### src/rtl/led_run_ctrl.sv
// led_run_ctrl: control stage ahead of the 8-bit running-LED pattern.
// Debounces the raw mode and speed buttons, keeps the shift direction (mode)
// and the rate setting (speed_sel), and divides clk down to a one-cycle
// step_tick that advances the LED pattern.
// Optional feature macro: LED_RUN_CTRL_AUTO_REV_EN -- when defined, the
// direction also reverses by itself after every 16 step ticks.
module led_run_ctrl #(
  parameter int DEB_CYCLES = 240000,
  parameter int DIV_BASE   = 12000000,
  parameter int CNT_W      = 24
) (
  input  logic       clk,
  input  logic       rst_n,
  input  logic       key_mode_n,
  input  logic       key_speed_n,
  input  logic       run_en,
  output logic       mode,
  output logic       step_tick,
  output logic [1:0] speed_sel
);

  localparam int NUM_KEYS  = 2;
  localparam int KEY_MODE  = 0;
  localparam int KEY_SPEED = 1;
  localparam logic [CNT_W-1:0] DEB_LAST   = CNT_W'(DEB_CYCLES - 1);
  localparam logic [CNT_W-1:0] DIV_BASE_C = CNT_W'(DIV_BASE);

  logic [NUM_KEYS-1:0] key_raw;
  logic [NUM_KEYS-1:0] key_press;

  logic             mode_reg, mode_next;
  logic             tick_reg, tick_next;
  logic [1:0]       speed_sel_reg, speed_sel_next;
  logic [CNT_W-1:0] div_cnt_reg, div_cnt_next;
  logic [CNT_W-1:0] period;

  assign key_raw = {key_speed_n, key_mode_n};

  genvar gi;
  generate
    for (gi = 0; gi < NUM_KEYS; gi++) begin : g_key
      logic             sync1_reg;
      logic             sync2_reg;
      logic             deb_reg;
      logic [CNT_W-1:0] deb_cnt_reg;

      // Two-flop synchroniser, then accept a new level only after it differs for DEB_CYCLES clocks
      always_ff @(posedge clk or negedge rst_n) begin
        if (!rst_n) begin
          sync1_reg   <= 1'b1;
          sync2_reg   <= 1'b1;
          deb_reg     <= 1'b1;
          deb_cnt_reg <= '0;
        end else begin
          sync1_reg <= key_raw[gi];
          sync2_reg <= sync1_reg;
          if (sync2_reg == deb_reg) begin
            deb_cnt_reg <= '0;
          end else if (deb_cnt_reg == DEB_LAST) begin
            deb_reg     <= sync2_reg;
            deb_cnt_reg <= '0;
          end else begin
            deb_cnt_reg <= deb_cnt_reg + 1'b1;
          end
        end
      end

      // A press is the debounced 1->0 edge, flagged in the cycle the level is accepted
      assign key_press[gi] = deb_reg & ~sync2_reg & (deb_cnt_reg == DEB_LAST);
    end
  endgenerate

  // Each speed step halves the step period
  assign period = DIV_BASE_C >> speed_sel_reg;

  // Rate setting advances on each speed press and wraps from 3 back to 0
  assign speed_sel_next = speed_sel_reg + {1'b0, key_press[KEY_SPEED]};

  // Divider: paused or restarted at 0; tick is issued for the cycle after the last count
  always_comb begin
    div_cnt_next = div_cnt_reg;
    tick_next    = 1'b0;
    if (!run_en || key_press[KEY_SPEED]) begin
      div_cnt_next = '0;
    end else if (div_cnt_reg == period - 1'b1) begin
      div_cnt_next = '0;
      tick_next    = 1'b1;
    end else begin
      div_cnt_next = div_cnt_reg + 1'b1;
    end
  end

`ifdef LED_RUN_CTRL_AUTO_REV_EN
  logic [3:0] rev_cnt_reg, rev_cnt_next;

  // Direction flips on a mode press or on every 16th step; a press restarts the step count
  always_comb begin
    mode_next    = mode_reg;
    rev_cnt_next = rev_cnt_reg;
    if (key_press[KEY_MODE]) begin
      mode_next    = ~mode_reg;
      rev_cnt_next = '0;
    end else if (tick_next) begin
      if (rev_cnt_reg == 4'd15) begin
        mode_next    = ~mode_reg;
        rev_cnt_next = '0;
      end else begin
        rev_cnt_next = rev_cnt_reg + 4'd1;
      end
    end
  end

  // Step counter for automatic reversal
  always_ff @(posedge clk or negedge rst_n) begin
    if (!rst_n) begin
      rev_cnt_reg <= '0;
    end else begin
      rev_cnt_reg <= rev_cnt_next;
    end
  end
`else
  // Direction flips only on a mode press
  always_comb begin
    mode_next = mode_reg ^ key_press[KEY_MODE];
  end
`endif

  // Control state registers
  always_ff @(posedge clk or negedge rst_n) begin
    if (!rst_n) begin
      mode_reg      <= 1'b0;
      tick_reg      <= 1'b0;
      speed_sel_reg <= 2'd0;
      div_cnt_reg   <= '0;
    end else begin
      mode_reg      <= mode_next;
      tick_reg      <= tick_next;
      speed_sel_reg <= speed_sel_next;
      div_cnt_reg   <= div_cnt_next;
    end
  end

  assign mode      = mode_reg;
  assign step_tick = tick_reg;
  assign speed_sel = speed_sel_reg;

endmodule

### config.mk
export PLATFORM = ihp-sg13g2
export DESIGN_NAME = led_run_ctrl
export DESIGN_NICKNAME = d
export VERILOG_FILES = /design/src/rtl/led_run_ctrl.sv
export SDC_FILE = /design/constraint.sdc
export NUM_CORES = 1
export LEC_CHECK = 0
export ABC_AREA = 1
export BUFFER_PORTS_ARGS = -buffer_cell sg13g2_buf_4
export CORE_MARGIN = 25
export CORE_UTILIZATION = 60
export CTS_CLUSTER_SIZE = 8
export DETAILED_ROUTE_END_ITERATION = 6
export GPL_ROUTABILITY_DRIVEN = 0
export PLACE_DENSITY = 0.9
export RECOVER_POWER = 100
export SLEW_MARGIN = 20
export SYNTH_ARGS = -nofsm -noshare
export SYNTH_HDL_FRONTEND = slang
export SYNTH_SLANG_ARGS = --single-unit
export TNS_END_PERCENT = 10
### constraint.sdc
create_clock -name clk -period 2.28 [get_ports clk]
set_input_delay 0.228 -clock clk [delete_from_list [all_inputs] [get_ports clk]]
set_output_delay 0.228 -clock clk [all_outputs]
set_load 0.02 [all_outputs]
### ihp-sg13g2_excerpts/config.mk
# Some lines of ihp-sg13g2/config.mk
# A value set with ?= is a default, which the design's own settings replace.
export DONT_USE_CELLS += \
sg13g2_lgcp_1 \
sg13g2_sighold \
sg13g2_slgcp_1 \
sg13g2_dfrbp_2
export MIN_ROUTING_LAYER    ?= Metal2
export MAX_ROUTING_LAYER    ?= Metal5
### ihp-sg13g2_excerpts/tech.lef
# Some lines of ihp-sg13g2/lef/sg13g2_tech.lef
LAYER Metal1
  TYPE ROUTING ;
  DIRECTION HORIZONTAL ;
  PITCH 0.42 ;
  WIDTH 0.16 ;
END Metal1
LAYER Metal2
  TYPE ROUTING ;
  DIRECTION VERTICAL ;
  PITCH 0.48 ;
  WIDTH 0.20 ;
END Metal2
LAYER Metal3
  TYPE ROUTING ;
  DIRECTION HORIZONTAL ;
  PITCH 0.42 ;
  WIDTH 0.20 ;
END Metal3
LAYER Metal4
  TYPE ROUTING ;
  DIRECTION VERTICAL ;
  PITCH 0.48 ;
  WIDTH 0.20 ;
END Metal4
LAYER Metal5
  TYPE ROUTING ;
  DIRECTION HORIZONTAL ;
  PITCH 0.42 ;
  WIDTH 0.20 ;
END Metal5
# Some lines of ihp-sg13g2/lef/sg13g2_stdcell.lef
SITE CoreSite
  CLASS CORE ;
  SIZE 0.48 BY 3.78 ;
END CoreSite
### ihp-sg13g2_excerpts/setRC.tcl
# Some lines of ihp-sg13g2/setRC.tcl
# kohm/um and pF/um, for estimates until the routed wires are extracted.
set_layer_rc -layer Metal2 -resistance 2.53519E-03 -capacitance 1.69121E-04
set_layer_rc -layer Metal3 -resistance 1.54329E-03 -capacitance 1.82832E-04
set_layer_rc -layer Metal4 -resistance 6.31424E-04 -capacitance 1.66454E-04
set_layer_rc -layer Metal5 -resistance 6.84051E-04 -capacitance 8.57431E-05
set_wire_rc -signal -resistance 2.07259E-03 -capacitance 1.73072E-04
set_wire_rc -clock -resistance 2.48603E-03 -capacitance 1.44812E-04
### ihp-sg13g2_excerpts/cells.lib
/* An excerpt, not the whole library; the values are those that the flow read. It holds, for a
   selection of cell families, the type with the most total area after synthesis of run 1. It also
   covers part of the worst setup path after layout of run 1. Delay tables are given for some arcs
   of that path. The other tables are samples, cut to their first index points. Everything else is
   left out. */
/* ihp-sg13g2/lib/sg13g2_stdcell_typ_1p20V_25C.lib */
library (sg13g2_stdcell_typ_1p20V_25C) {
  delay_model : table_lookup;
  capacitive_load_unit (1,pf);
  leakage_power_unit : "1pW";
  time_unit : "1ns";
  voltage_unit : "1V";
  nom_temperature : 25;
  nom_voltage : 1.2;
  operating_conditions (sg13g2_stdcell_typ_1p20V_25C) {
    process : 1;
    temperature : 25;
    voltage : 1.2;
  }
  lu_table_template (TIMING_DELAY_7x7ds1) {
    variable_1 : input_net_transition;
    variable_2 : total_output_net_capacitance;
  }
  power_lut_template (passive_POWER_7x1ds1) {
    variable_1 : input_transition_time;
  }
  cell (sg13g2_a21oi_1) {
    area : 9.072;
    cell_leakage_power : 114.477;
    pin (Y) {
      direction : "output";
      function : "!((A1*A2)+B1)";
    }
    pin (A1) {
      direction : "input";
      capacitance : 0.00301392;
    }
    pin (A2) {
      direction : "input";
      capacitance : 0.00304949;
    }
    pin (B1) {
      direction : "input";
      capacitance : 0.00287829;
    }
  }
  cell (sg13g2_dfrbpq_1) {
    area : 48.9888;
    cell_leakage_power : 510.516;
    pin (Q) {
      direction : "output";
      function : "IQ";
    }
    pin (CLK) {
      direction : "input";
      capacitance : 0.00276968;
      internal_power () {
        rise_power (passive_POWER_7x1ds1) {
          index_1 ("0.0186, 0.0966");
          values ( \
            "0.0110468, 0.0106605" \
          );
        }
      }
    }
    pin (D) {
      direction : "input";
      capacitance : 0.00141962;
    }
    pin (RESET_B) {
      direction : "input";
      capacitance : 0.00508666;
    }
    ff (IQ,IQN) {
      clear : "RESET_B'";
      clocked_on : "CLK";
      next_state : "D";
    }
  }
  cell (sg13g2_inv_1) {
    area : 5.4432;
    cell_leakage_power : 63.0032;
    pin (Y) {
      direction : "output";
      function : "!(A)";
    }
    pin (A) {
      direction : "input";
      capacitance : 0.00286745;
    }
  }
  cell (sg13g2_nand2_1) {
    area : 7.2576;
    cell_leakage_power : 81.2456;
    pin (Y) {
      direction : "output";
      function : "!(A*B)";
    }
    pin (A) {
      direction : "input";
      capacitance : 0.00288593;
    }
    pin (B) {
      direction : "input";
      capacitance : 0.00297812;
    }
  }
  cell (sg13g2_nand3_1) {
    area : 9.072;
    pin (Y) {
      direction : "output";
      function : "!(A*B*C)";
      timing () {
        related_pin : "A";
        timing_sense : negative_unate;
        timing_type : combinational;
        cell_fall (TIMING_DELAY_7x7ds1) {
          index_1 ("0.0186, 0.0966, 0.174, 0.3294, 0.6408, 1.263, 2.5074");
          index_2 ("0.001, 0.0234, 0.039, 0.0648, 0.108, 0.18, 0.3");
          values ( \
            "0.0439296, 0.180243, 0.273306, 0.426913, 0.684112, 1.11264, 1.82685", \
            "0.0694206, 0.217081, 0.310674, 0.464647, 0.722055, 1.15111, 1.86538", \
            "0.0856332, 0.252329, 0.347774, 0.502035, 0.759518, 1.18809, 1.90242", \
            "0.108146, 0.311207, 0.416124, 0.575859, 0.834069, 1.2623, 1.97746", \
            "0.140848, 0.401689, 0.527262, 0.708536, 0.98259, 1.41476, 2.12781", \
            "0.187646, 0.531913, 0.692326, 0.915855, 1.23504, 1.70455, 2.43509", \
            "0.254861, 0.712685, 0.926169, 1.21319, 1.61689, 2.17871, 2.99382" \
          );
        }
      }
    }
    pin (A) {
      direction : "input";
      capacitance : 0.00287977;
    }
    pin (B) {
      direction : "input";
      capacitance : 0.00300949;
    }
    pin (C) {
      direction : "input";
      capacitance : 0.00297917;
    }
  }
  cell (sg13g2_nor2_1) {
    area : 7.2576;
    cell_leakage_power : 82.9235;
    pin (Y) {
      direction : "output";
      function : "!(A+B)";
    }
    pin (A) {
      direction : "input";
      capacitance : 0.00304068;
    }
    pin (B) {
      direction : "input";
      capacitance : 0.00291906;
    }
  }
  cell (sg13g2_nor2b_1) {
    area : 9.072;
    pin (Y) {
      direction : "output";
      function : "!(A+!B_N)";
      timing () {
        related_pin : "B_N";
        timing_sense : positive_unate;
        timing_type : combinational;
        cell_rise (TIMING_DELAY_7x7ds1) {
          index_1 ("0.0186, 0.0966, 0.174, 0.3294, 0.6408, 1.263, 2.5074");
          index_2 ("0.001, 0.0234, 0.039, 0.0648, 0.108, 0.18, 0.3");
          values ( \
            "0.0718906, 0.203199, 0.292994, 0.441362, 0.689935, 1.10338, 1.79305", \
            "0.105429, 0.236985, 0.327056, 0.475574, 0.724119, 1.13847, 1.82787", \
            "0.126989, 0.258726, 0.348764, 0.49739, 0.746092, 1.15988, 1.85035", \
            "0.15766, 0.290193, 0.380441, 0.529099, 0.777586, 1.19165, 1.88131", \
            "0.199678, 0.335331, 0.425212, 0.574097, 0.822785, 1.23694, 1.92687", \
            "0.257633, 0.399417, 0.489182, 0.638048, 0.887326, 1.3009, 1.99071", \
            "0.33249, 0.488753, 0.578974, 0.728364, 0.977157, 1.39116, 2.08124" \
          );
        }
      }
    }
    pin (A) {
      direction : "input";
      capacitance : 0.00292348;
    }
    pin (B_N) {
      direction : "input";
      capacitance : 0.00226593;
    }
  }
}
Cells and area after synthesis of run 1, for the excerpt's cell types
- instances and area (library cell ; count ; total area (um^2)):
    dfrbpq_1 ; 82 ; 4017.1
    nor2_1 ; 89 ; 645.9
    inv_1 ; 73 ; 397.4
    nand2_1 ; 37 ; 268.5
    nand3_1 ; 12 ; 108.9
    nor2b_1 ; 8 ; 72.6
    a21oi_1 ; 7 ; 63.5
    other types (20) ; 137 ; 1438.7
    all cells ; 445 ; 7012.5

Worst setup path after layout of run 1, arc by arc
With extracted wires. A load is pins plus wire; the timer also models wire resistance, so a delay can differ from the table's value at that load.
- path kind: flip-flop to flip-flop
- clock arrival at the launching flip-flop: 0.3290 ns
- arcs (library cell ; arc ; edges ; input wire delay (ns) ; slew at the input (ns) ; output load (pF) ; cell delay (ns) ; arrival at the output (ns)):
    dfrbpq_1 ; CLK -> Q ; rise -> rise ; 0.0000 ; 0.0337 ; 0.0152 ; 0.2051 ; 0.5341
    nand2_2 ; A -> Y ; rise -> fall ; 0.0002 ; 0.0702 ; 0.0120 ; 0.0691 ; 0.6034
    nor3_1 ; C -> Y ; fall -> rise ; 0.0000 ; 0.0541 ; 0.0169 ; 0.2100 ; 0.8134
    nand4_1 ; A -> Y ; rise -> fall ; 0.0002 ; 0.2408 ; 0.0160 ; 0.2572 ; 1.0708
    nor3_2 ; C -> Y ; fall -> rise ; 0.0002 ; 0.2296 ; 0.0162 ; 0.1718 ; 1.2428
    nand4_1 ; A -> Y ; rise -> fall ; 0.0001 ; 0.1569 ; 0.0144 ; 0.2158 ; 1.4588
    nor3_2 ; C -> Y ; fall -> rise ; 0.0002 ; 0.1989 ; 0.0151 ; 0.1593 ; 1.6182
    nand3_1 ; A -> Y ; rise -> fall ; 0.0002 ; 0.1463 ; 0.0187 ; 0.2062 ; 1.8246
    nor3_2 ; C -> Y ; fall -> rise ; 0.0002 ; 0.1875 ; 0.0165 ; 0.1643 ; 1.9892
    nand2_1 ; A -> Y ; rise -> fall ; 0.0001 ; 0.1527 ; 0.0071 ; 0.0974 ; 2.0867
    nand2_1 ; A -> Y ; fall -> rise ; 0.0000 ; 0.0721 ; 0.0040 ; 0.0477 ; 2.1344
    nor2b_1 ; B_N -> Y ; rise -> rise ; 0.0000 ; 0.0365 ; 0.0030 ; 0.0914 ; 2.2258
- arrival time: 2.2259 ns
- data required time: 2.4887 ns
- setup slack: 0.2628 ns

==> results.json, run 1 <==
{
  "antennaDiodeCount": 0,
  "ctsHtreeMaxLevel": 4,
  "part_of_the_cycle_the_worst_path_needs": 0.8847,
  "die_y_um": 158.1,
  "cts.sink_count": 82,
  "yosysTopAreaCell": "sg13g2_dfrbpq_1",
  "routedWlPerCell_um": 20.61,
  "grt_antenna_before_repair": 0,
  "cap_viol_max_count": 0,
  "global_route.usage.total": 0.06120,
  "timing.rr.end": "g_key[0].deb_cnt_reg[23]",
  "fp.dieW_um": 158.1,
  "tritoncts": "done",
  "worst_setup_path_start_kind": "flip-flop",
  "setup_violations": 0,
  "rsz_0062_raised_after_global_routing": "no",
  "regToRegStartpoint": "g_key[0].deb_cnt_reg[0]",
  "layout.filler_cells": 517,
  "layout.area.seq_um2": 4017,
  "ys_types": 27,
  "layout-area-overhead-vs-synth_pct": 9.289,
  "syn-num-nets": 450,
  "syn-cell-area_um2": 7013,
  "leakage_nw": 274.7,
  "startpoint_of_the_lowest_slack_hold_path": "run_en",
  "setup.worst_path.class": "flip-flop to flip-flop",
  "post_synth.cell_area_avg_um2": 15.76,
  "multi_input_comb_area_um2": 2546,
  "logic_depth_of_the_worst_register_to_register_path": 11,
  "finalClockSkew_ns": 0.004908,
  "drv_slew": 0,
  "setup_ws_ns": 0.2628,
  "metal3_length_mm": 4.080,
  "dr_total_vias": 3032,
  "post-cts-setup-buffers": 0,
  "relative_slew_slack": 0.8834,
  "design.die.area_um2": 25000,
  "worst_hold_path_depth": 3,
  "synth_sequential_area_ratio": 0.5728,
  "tns_ns": 0,
  "synth_top_cell_area_share": 0.5728,
  "reg2reg_setup_slack_ns": 0.26,
  "ant_nets": 0,
  "clk_path_buf_depth": 2,
  "synth_register_bits": 82,
  "floorplan.initialDensity": 0.6162,
  "cts_root_buf": "sg13g2_buf_4",
  "power.density_nw_per_um2": 383.1,
  "drt-pass1-iter-count": 4,
  "worst_hold_path_type": "primary input to flip-flop",
  "route.detailed.vias_per_inst": 6.076,
  "taps": 0,
  "drt-initial-drc-count": 173,
  "core_region_area_um2": 11380,
  "clk_latency_ns": 0.33,
  "crit_required_ns": 2.49,
  "syn-instance-count": 445,
  "transition_at_the_pin_with_the_smallest_max_transition_slack_ns": 0.2925,
  "via_count_of_the_first_global_routing_pass": 3066,
  "cts.repair.resized": 0,
  "global_route_congestion_overflow_total": 0,
  "number_of_primary_i_o_pins": 9,
  "hold_violations": 0,
  "metal4_wirelength_um": 504,
  "cts-buffers-inserted": 17,
  "finish.net_count": 492,
  "largest_register_ffs": 48,
  "period_needed_ns": 2.017,
  "fanout_violations": 1,
  "port_buffers": 8,
  "timing.hold.worst_endpoint": "div_cnt_reg[4]",
  "wire_length_of_the_first_global_routing_pass_mm": 17.64,
  "fmax_mhz": 495.7,
  "detailed_route_wire_length_mm": 10.28,
  "cts.clk_slew.worst_paths_ns": 0.03,
  "hpwlAfterDp_mm": 7.838,
  "route.detailed.drc": 0,
  "row_count": 28,
  "critPathCaptureType": "flip-flop",
  "dp_worst_setup_slack_ns": 0.3161,
  "synth.area.top_cells": "sg13g2_dfrbpq_1 (57%), sg13g2_nor2_1 (9.2%), sg13g2_nor3_1 (8.7%), sg13g2_inv_1 (5.7%), sg13g2_nand2_1 (3.8%)",
  "worstPathArrival_ns": 2.23,
  "grt_max_degree": 17,
  "synth-main-ff-cell": "sg13g2_dfrbpq_1",
  "status": "complete, but fails checks",
  "routed_length_on_metal2_mm": 5.699,
  "worst-path-max-fanout": 4,
  "vdd.ir_drop.worst_uv": 4916,
  "post_route_cells_drive_above_1_share": 0.06814,
  "violations": "max-fanout violations",
  "yosys_warnings": 1
}
-- layout by cell type (no fill, tap or decap), types with 8 or more instances in the layout --
cell type        instances
sg13g2_buf_1            21
sg13g2_buf_8            16
sg13g2_dfrbpq_1         82
sg13g2_inv_1            87
sg13g2_nand2_1          39
sg13g2_nand3_1          12
sg13g2_nand4_1           9
sg13g2_nor2_1           89
sg13g2_nor2b_1           8
sg13g2_nor3_1           69
sg13g2_nor3_2           11
-- cells in the mapped netlist, types with 4 or more instances --
master	n
sg13g2_nor2_1	89
sg13g2_dfrbpq_1	82
sg13g2_inv_1	73
sg13g2_nor3_1	67
sg13g2_nand2_1	37
sg13g2_nor3_2	13
sg13g2_nand3_1	12
sg13g2_nand4_1	9
sg13g2_nor2b_1	8
sg13g2_a21oi_1	7
sg13g2_nand2b_1	7
sg13g2_and2_1	6
sg13g2_o21ai_1	6
sg13g2_nor4_1	5
sg13g2_a22oi_1	4
sg13g2_nand2_2	4
-- cell families after synthesis --
logic type                count (synthesis)  share of synthesized area
AOI/OAI and AO/OA                        18                    0.02508
muxes                                     2                   0.005175
xor gates and xnor gates                  4                   0.008280
and+or+nand+nor                         262                     0.3276
DFF                                      82                     0.5728
buffers and inverters                    77                    0.06106
-- stage by stage --
stage	area, um^2	instances	total power [W]	utilization	hold WS (ns)
finish	7664	499	0.002936	0.6735	0.1632
global route	7664	499	0.003018	0.6735	0.1441
CTS	7691	497	0.002947	0.6759	0.002422
detailed placement	7223	466	0.002035	0.6347	0.1862
global placement	7223	466	0.002033	0.6347	0.1844
floorplan	7013	445	0.002002	-	0.1836
-- per-layer routing --
| layer | GRT usage | part of all wire |
|---|---|---|
| Metal3 | 0.08867 | 0.40 |
| Metal5 | 0 | 0 |
| Metal4 | 0.002415 | 0.049 |
| Metal2 | 0.1627 | 0.55 |
-- power breakdown --
| group | total, W | switching [W] | internal, W |
|---|---|---|---|
| Combinational | 0.0000537 | 0.0000389 | 0.0000147 |
| Clock | 0.000921 | 0.000374 | 0.000547 |
| Sequential | 0.00196 | 0.00000548 | 0.00196 |
| Total | 0.00294 | 0.000419 | 0.00252 |
-- final cells by class --
class	count	area share
flip-flops and latches	82	0.5241
inverters	74	0.05279
clock inverters	14	0.009943
clock buffers	17	0.05114
repair buffers	26	0.02983
multi-input cells	286	0.3321
-- critical path: stages (launching register included) --
cell and delay, ns:
sg13g2_dfrbpq_1 0.21, sg13g2_nand2_2 0.07, sg13g2_nor3_1 0.21, sg13g2_nand4_1 0.26, sg13g2_nor3_2 0.17, sg13g2_nand4_1 0.22
sg13g2_nor3_2 0.16, sg13g2_nand3_1 0.21, sg13g2_nor3_2 0.16, sg13g2_nand2_1 0.10, sg13g2_nand2_1 0.05, sg13g2_nor2b_1 0.09
-- repair_timing --
item | in CTS | in global routing
hold endpoints to repair | 0 | 2
hold buffers | 0 | 2
setup endpoints to repair | 0 | 0
-- worst max-delay path by stage --
stage,from,to,slack (ns),cells past startpoint
2_1_floorplan,g_key[1].deb_cnt_reg[0],g_key[1].deb_cnt_reg[23],0.63,11
3_3_place_gp,g_key[0].deb_cnt_reg[0],g_key[0].deb_cnt_reg[23],0.41,11
3_5_place_dp,g_key[1].deb_cnt_reg[0],div_cnt_reg[21],0.32,11
4_1_cts,g_key[1].deb_cnt_reg[0],div_cnt_reg[21],0.31,11
5_1_grt,g_key[0].deb_cnt_reg[0],g_key[0].deb_cnt_reg[23],0.04,11
6_report,g_key[0].deb_cnt_reg[0],g_key[0].deb_cnt_reg[23],0.26,11
(Power assumes the default switching activity.)
==> run 2, diff against run 1 <==
--- a/config.mk
+++ b/config.mk
@@ -8,11 +8,11 @@
 export ABC_AREA = 1
 export BUFFER_PORTS_ARGS = -buffer_cell sg13g2_buf_4
 export CORE_MARGIN = 25
-export CORE_UTILIZATION = 60
+export CORE_UTILIZATION = 58
 export CTS_CLUSTER_SIZE = 8
 export DETAILED_ROUTE_END_ITERATION = 6
 export GPL_ROUTABILITY_DRIVEN = 0
-export PLACE_DENSITY = 0.9
+export PLACE_DENSITY = 0.87
 export RECOVER_POWER = 100
 export SLEW_MARGIN = 20
 export SYNTH_ARGS = -nofsm -noshare
==> run 2 against run 1 <==
The flow still finishes with violations (max-fanout violations). Power shrank 0.23%. Combinational power is essentially flat. Flip-flop and latch count is the same. Critical endpoint is now div_cnt_reg[23]. Clock skew grew 0.00050 ns. Cell area grew 0.24%. Largest cell class unchanged. Critical path depth is the same. Final cell count grew 0.40%. Global-route usage shrank 0.41 points.
==> results.json, run 2 (synthesis gave the netlist of run 1 again) <==
{
  "via_count_of_the_first_global_routing_pass": 3027,
  "routed_length_on_metal2_mm": 5.460,
  "global_route_congestion_overflow_total": 0,
  "slowest_delay_ns": 0.24,
  "fmax_mhz": 509.8,
  "mostFrequentLayoutCell": "sg13g2_nor2_1",
  "finish.net_count": 494,
  "worstPathArrival_ns": 2.17,
  "post_route_cells_drive_above_1_share": 0.06986,
  "worst-path-max-fanout": 6,
  "wire_length_of_the_first_global_routing_pass_mm": 17.40,
  "floorplan.initialDensity": 0.6054,
  "timing.critical_path.mode_cell": "sg13g2_nor3_2",
  "route.detailed.vias_per_inst": 6.070,
  "fanout_violations": 1,
  "status": "complete, but fails checks",
  "setup.worst_path.class": "flip-flop to flip-flop",
  "grt_antenna_before_repair": 0,
  "finalClockSkew_ns": 0.005411,
  "multi_input_comb_area_um2": 2549,
  "clk_latency_ns": 0.33,
  "design.die.area_um2": 25590,
  "dp_worst_setup_slack_ns": 0.3376,
  "crit_required_ns": 2.49,
  "cap_viol_max_count": 0,
  "detailed_route_wire_length_mm": 9.982,
  "leakage_nw": 285.3,
  "cts.clk_slew.worst_paths_ns": 0.03,
  "cts.repair.resized": 0,
  "crit_family": "simple AND/OR/NAND/NOR gates",
  "largest_register_ffs": 48,
  "drt-initial-drc-count": 216,
  "layout-area-overhead-vs-synth_pct": 9.547,
  "period_needed_ns": 1.962,
  "clk_path_buf_depth": 2,
  "hold_violations": 0,
  "setup_ws_ns": 0.3184,
  "vdd.ir_drop.worst_uv": 2607,
  "routedWlPerCell_um": 19.92,
  "relative_slew_slack": 0.9000,
  "number_of_primary_i_o_pins": 9,
  "power.density_nw_per_um2": 381.4,
  "taps": 0,
  "timing.critical_path.slowest_stage_cell": "sg13g2_nand4_1",
  "drt-pass1-iter-count": 4,
  "dr_total_vias": 3041,
  "ctsHtreeMaxLevel": 4,
  "metal4_wirelength_um": 430,
  "part_of_the_cycle_the_worst_path_needs": 0.8603,
  "transition_at_the_pin_with_the_smallest_max_transition_slack_ns": 0.2506,
  "grt_max_degree": 17,
  "port_buffers": 8,
  "violations": "max-fanout violations",
  "hpwlAfterDp_mm": 7.768,
  "layout.filler_cells": 533,
  "layout.area.seq_um2": 4017,
  "worst_hold_path_type": "primary input to flip-flop",
  "antennaDiodeCount": 0,
  "setup_violations": 0,
  "cts_root_buf": "sg13g2_buf_4",
  "tns_ns": 0,
  "route.detailed.drc": 0,
  "critical_path.cell_chain": "nand2_2, nor3_2, nand4_1, nor3_1, nand4_1, nor3_2, nand3_1, nor3_2, nand2_1, nand2b_1, nor2b_1",
  "critPathBufInv": 0,
  "rsz_0062_raised_after_global_routing": "no",
  "die_y_um": 160.0,
  "fp.dieW_um": 160.0,
  "cts.sink_count": 82,
  "tritoncts": "done",
  "row_count": 28,
  "layout.cells.most_common_list": "sg13g2_nor2_1 (89), sg13g2_inv_1 (87), sg13g2_dfrbpq_1 (82)",
  "drv_slew": 0,
  "worst_setup_path_start_kind": "flip-flop",
  "core_region_area_um2": 11580,
  "ant_nets": 0,
  "metal3_length_mm": 4.065,
  "global_route.usage.total": 0.05710,
  "cts-buffers-inserted": 17,
  "critPathCaptureType": "flip-flop"
}
[run 2: cell count changes in the layout (fill, tap and decap cells not counted)]
cell	previous run	this run
sg13g2_buf_1	21	23
sg13g2_nand2_1	39	38
sg13g2_nand2_2	2	3
[run 2: cell type report]
type | count | share of cell area
Clock buffer | 17 | 0.05102
Clock inverter | 14 | 0.009920
Inverter | 74 | 0.05267
Multi-Input combinational cell | 286 | 0.3318
Sequential cell | 82 | 0.5229
Timing Repair Buffer | 28 | 0.03165
[run 2: per-layer routing]
metal	vias to the layer above	share of wire	global-route usage
Metal4	3	0.043	0.0005235
Metal5	-	0.0025	0
Metal2	1333	0.55	0.1504
Metal1	1613	-	-
Metal3	92	0.41	0.08492
[run 2: worst min-delay path, delay by kind of cell]
kind / cells / cell delay, ns
AND/OR/NAND/NOR: 2 / 0.16
buffers and inverters: 1 / 0.06
[run 2: path summary, 6_finish.rpt]
check                                        start                       to  slack [ns]  depth (start not counted)
worst max-delay path                div_cnt_reg[0]          div_cnt_reg[23]        0.32                         11
worst min-delay path                        run_en           div_cnt_reg[0]        0.16                          3
worst max register to register      div_cnt_reg[0]          div_cnt_reg[23]        0.32                         11
worst min register to register  g_key[1].sync1_reg       g_key[1].sync2_reg        0.20                          0
max in group asynchronous                    rst_n           div_cnt_reg[4]        1.32                          4
min in group asynchronous                    rst_n  g_key[1].deb_cnt_reg[1]        0.23                          1
[run 2: repair_timing]
action,4_1_cts,5_1_grt
setup buffers,0,0
hold endpoints to repair,0,2
hold buffers,0,2
[run 2: metrics by stage]
step / std cells / hold WS, ns / utilization / total power, W / cell area [um^2]
finish: 501 / 0.1558 / 0.6632 / 0.002930 / 7682
global placement: 468 / 0.1867 / 0.6248 / 0.002033 / 7238
floorplan: 445 / 0.1836 / - / 0.002002 / 7013
global route: 501 / 0.1220 / 0.6632 / 0.003025 / 7682
CTS: 499 / 0.001505 / 0.6653 / 0.002954 / 7706
detailed placement: 468 / 0.1879 / 0.6248 / 0.002035 / 7238
[run 2: report_power, final]
part / internal (W) / total (W) / switching [W]
Clock: 0.000547 / 0.000914 / 0.000367
Sequential: 0.00196 / 0.00196 / 0.00000543
Combinational: 0.0000152 / 0.0000539 / 0.0000386
Total: 0.00252 / 0.00293 / 0.000411
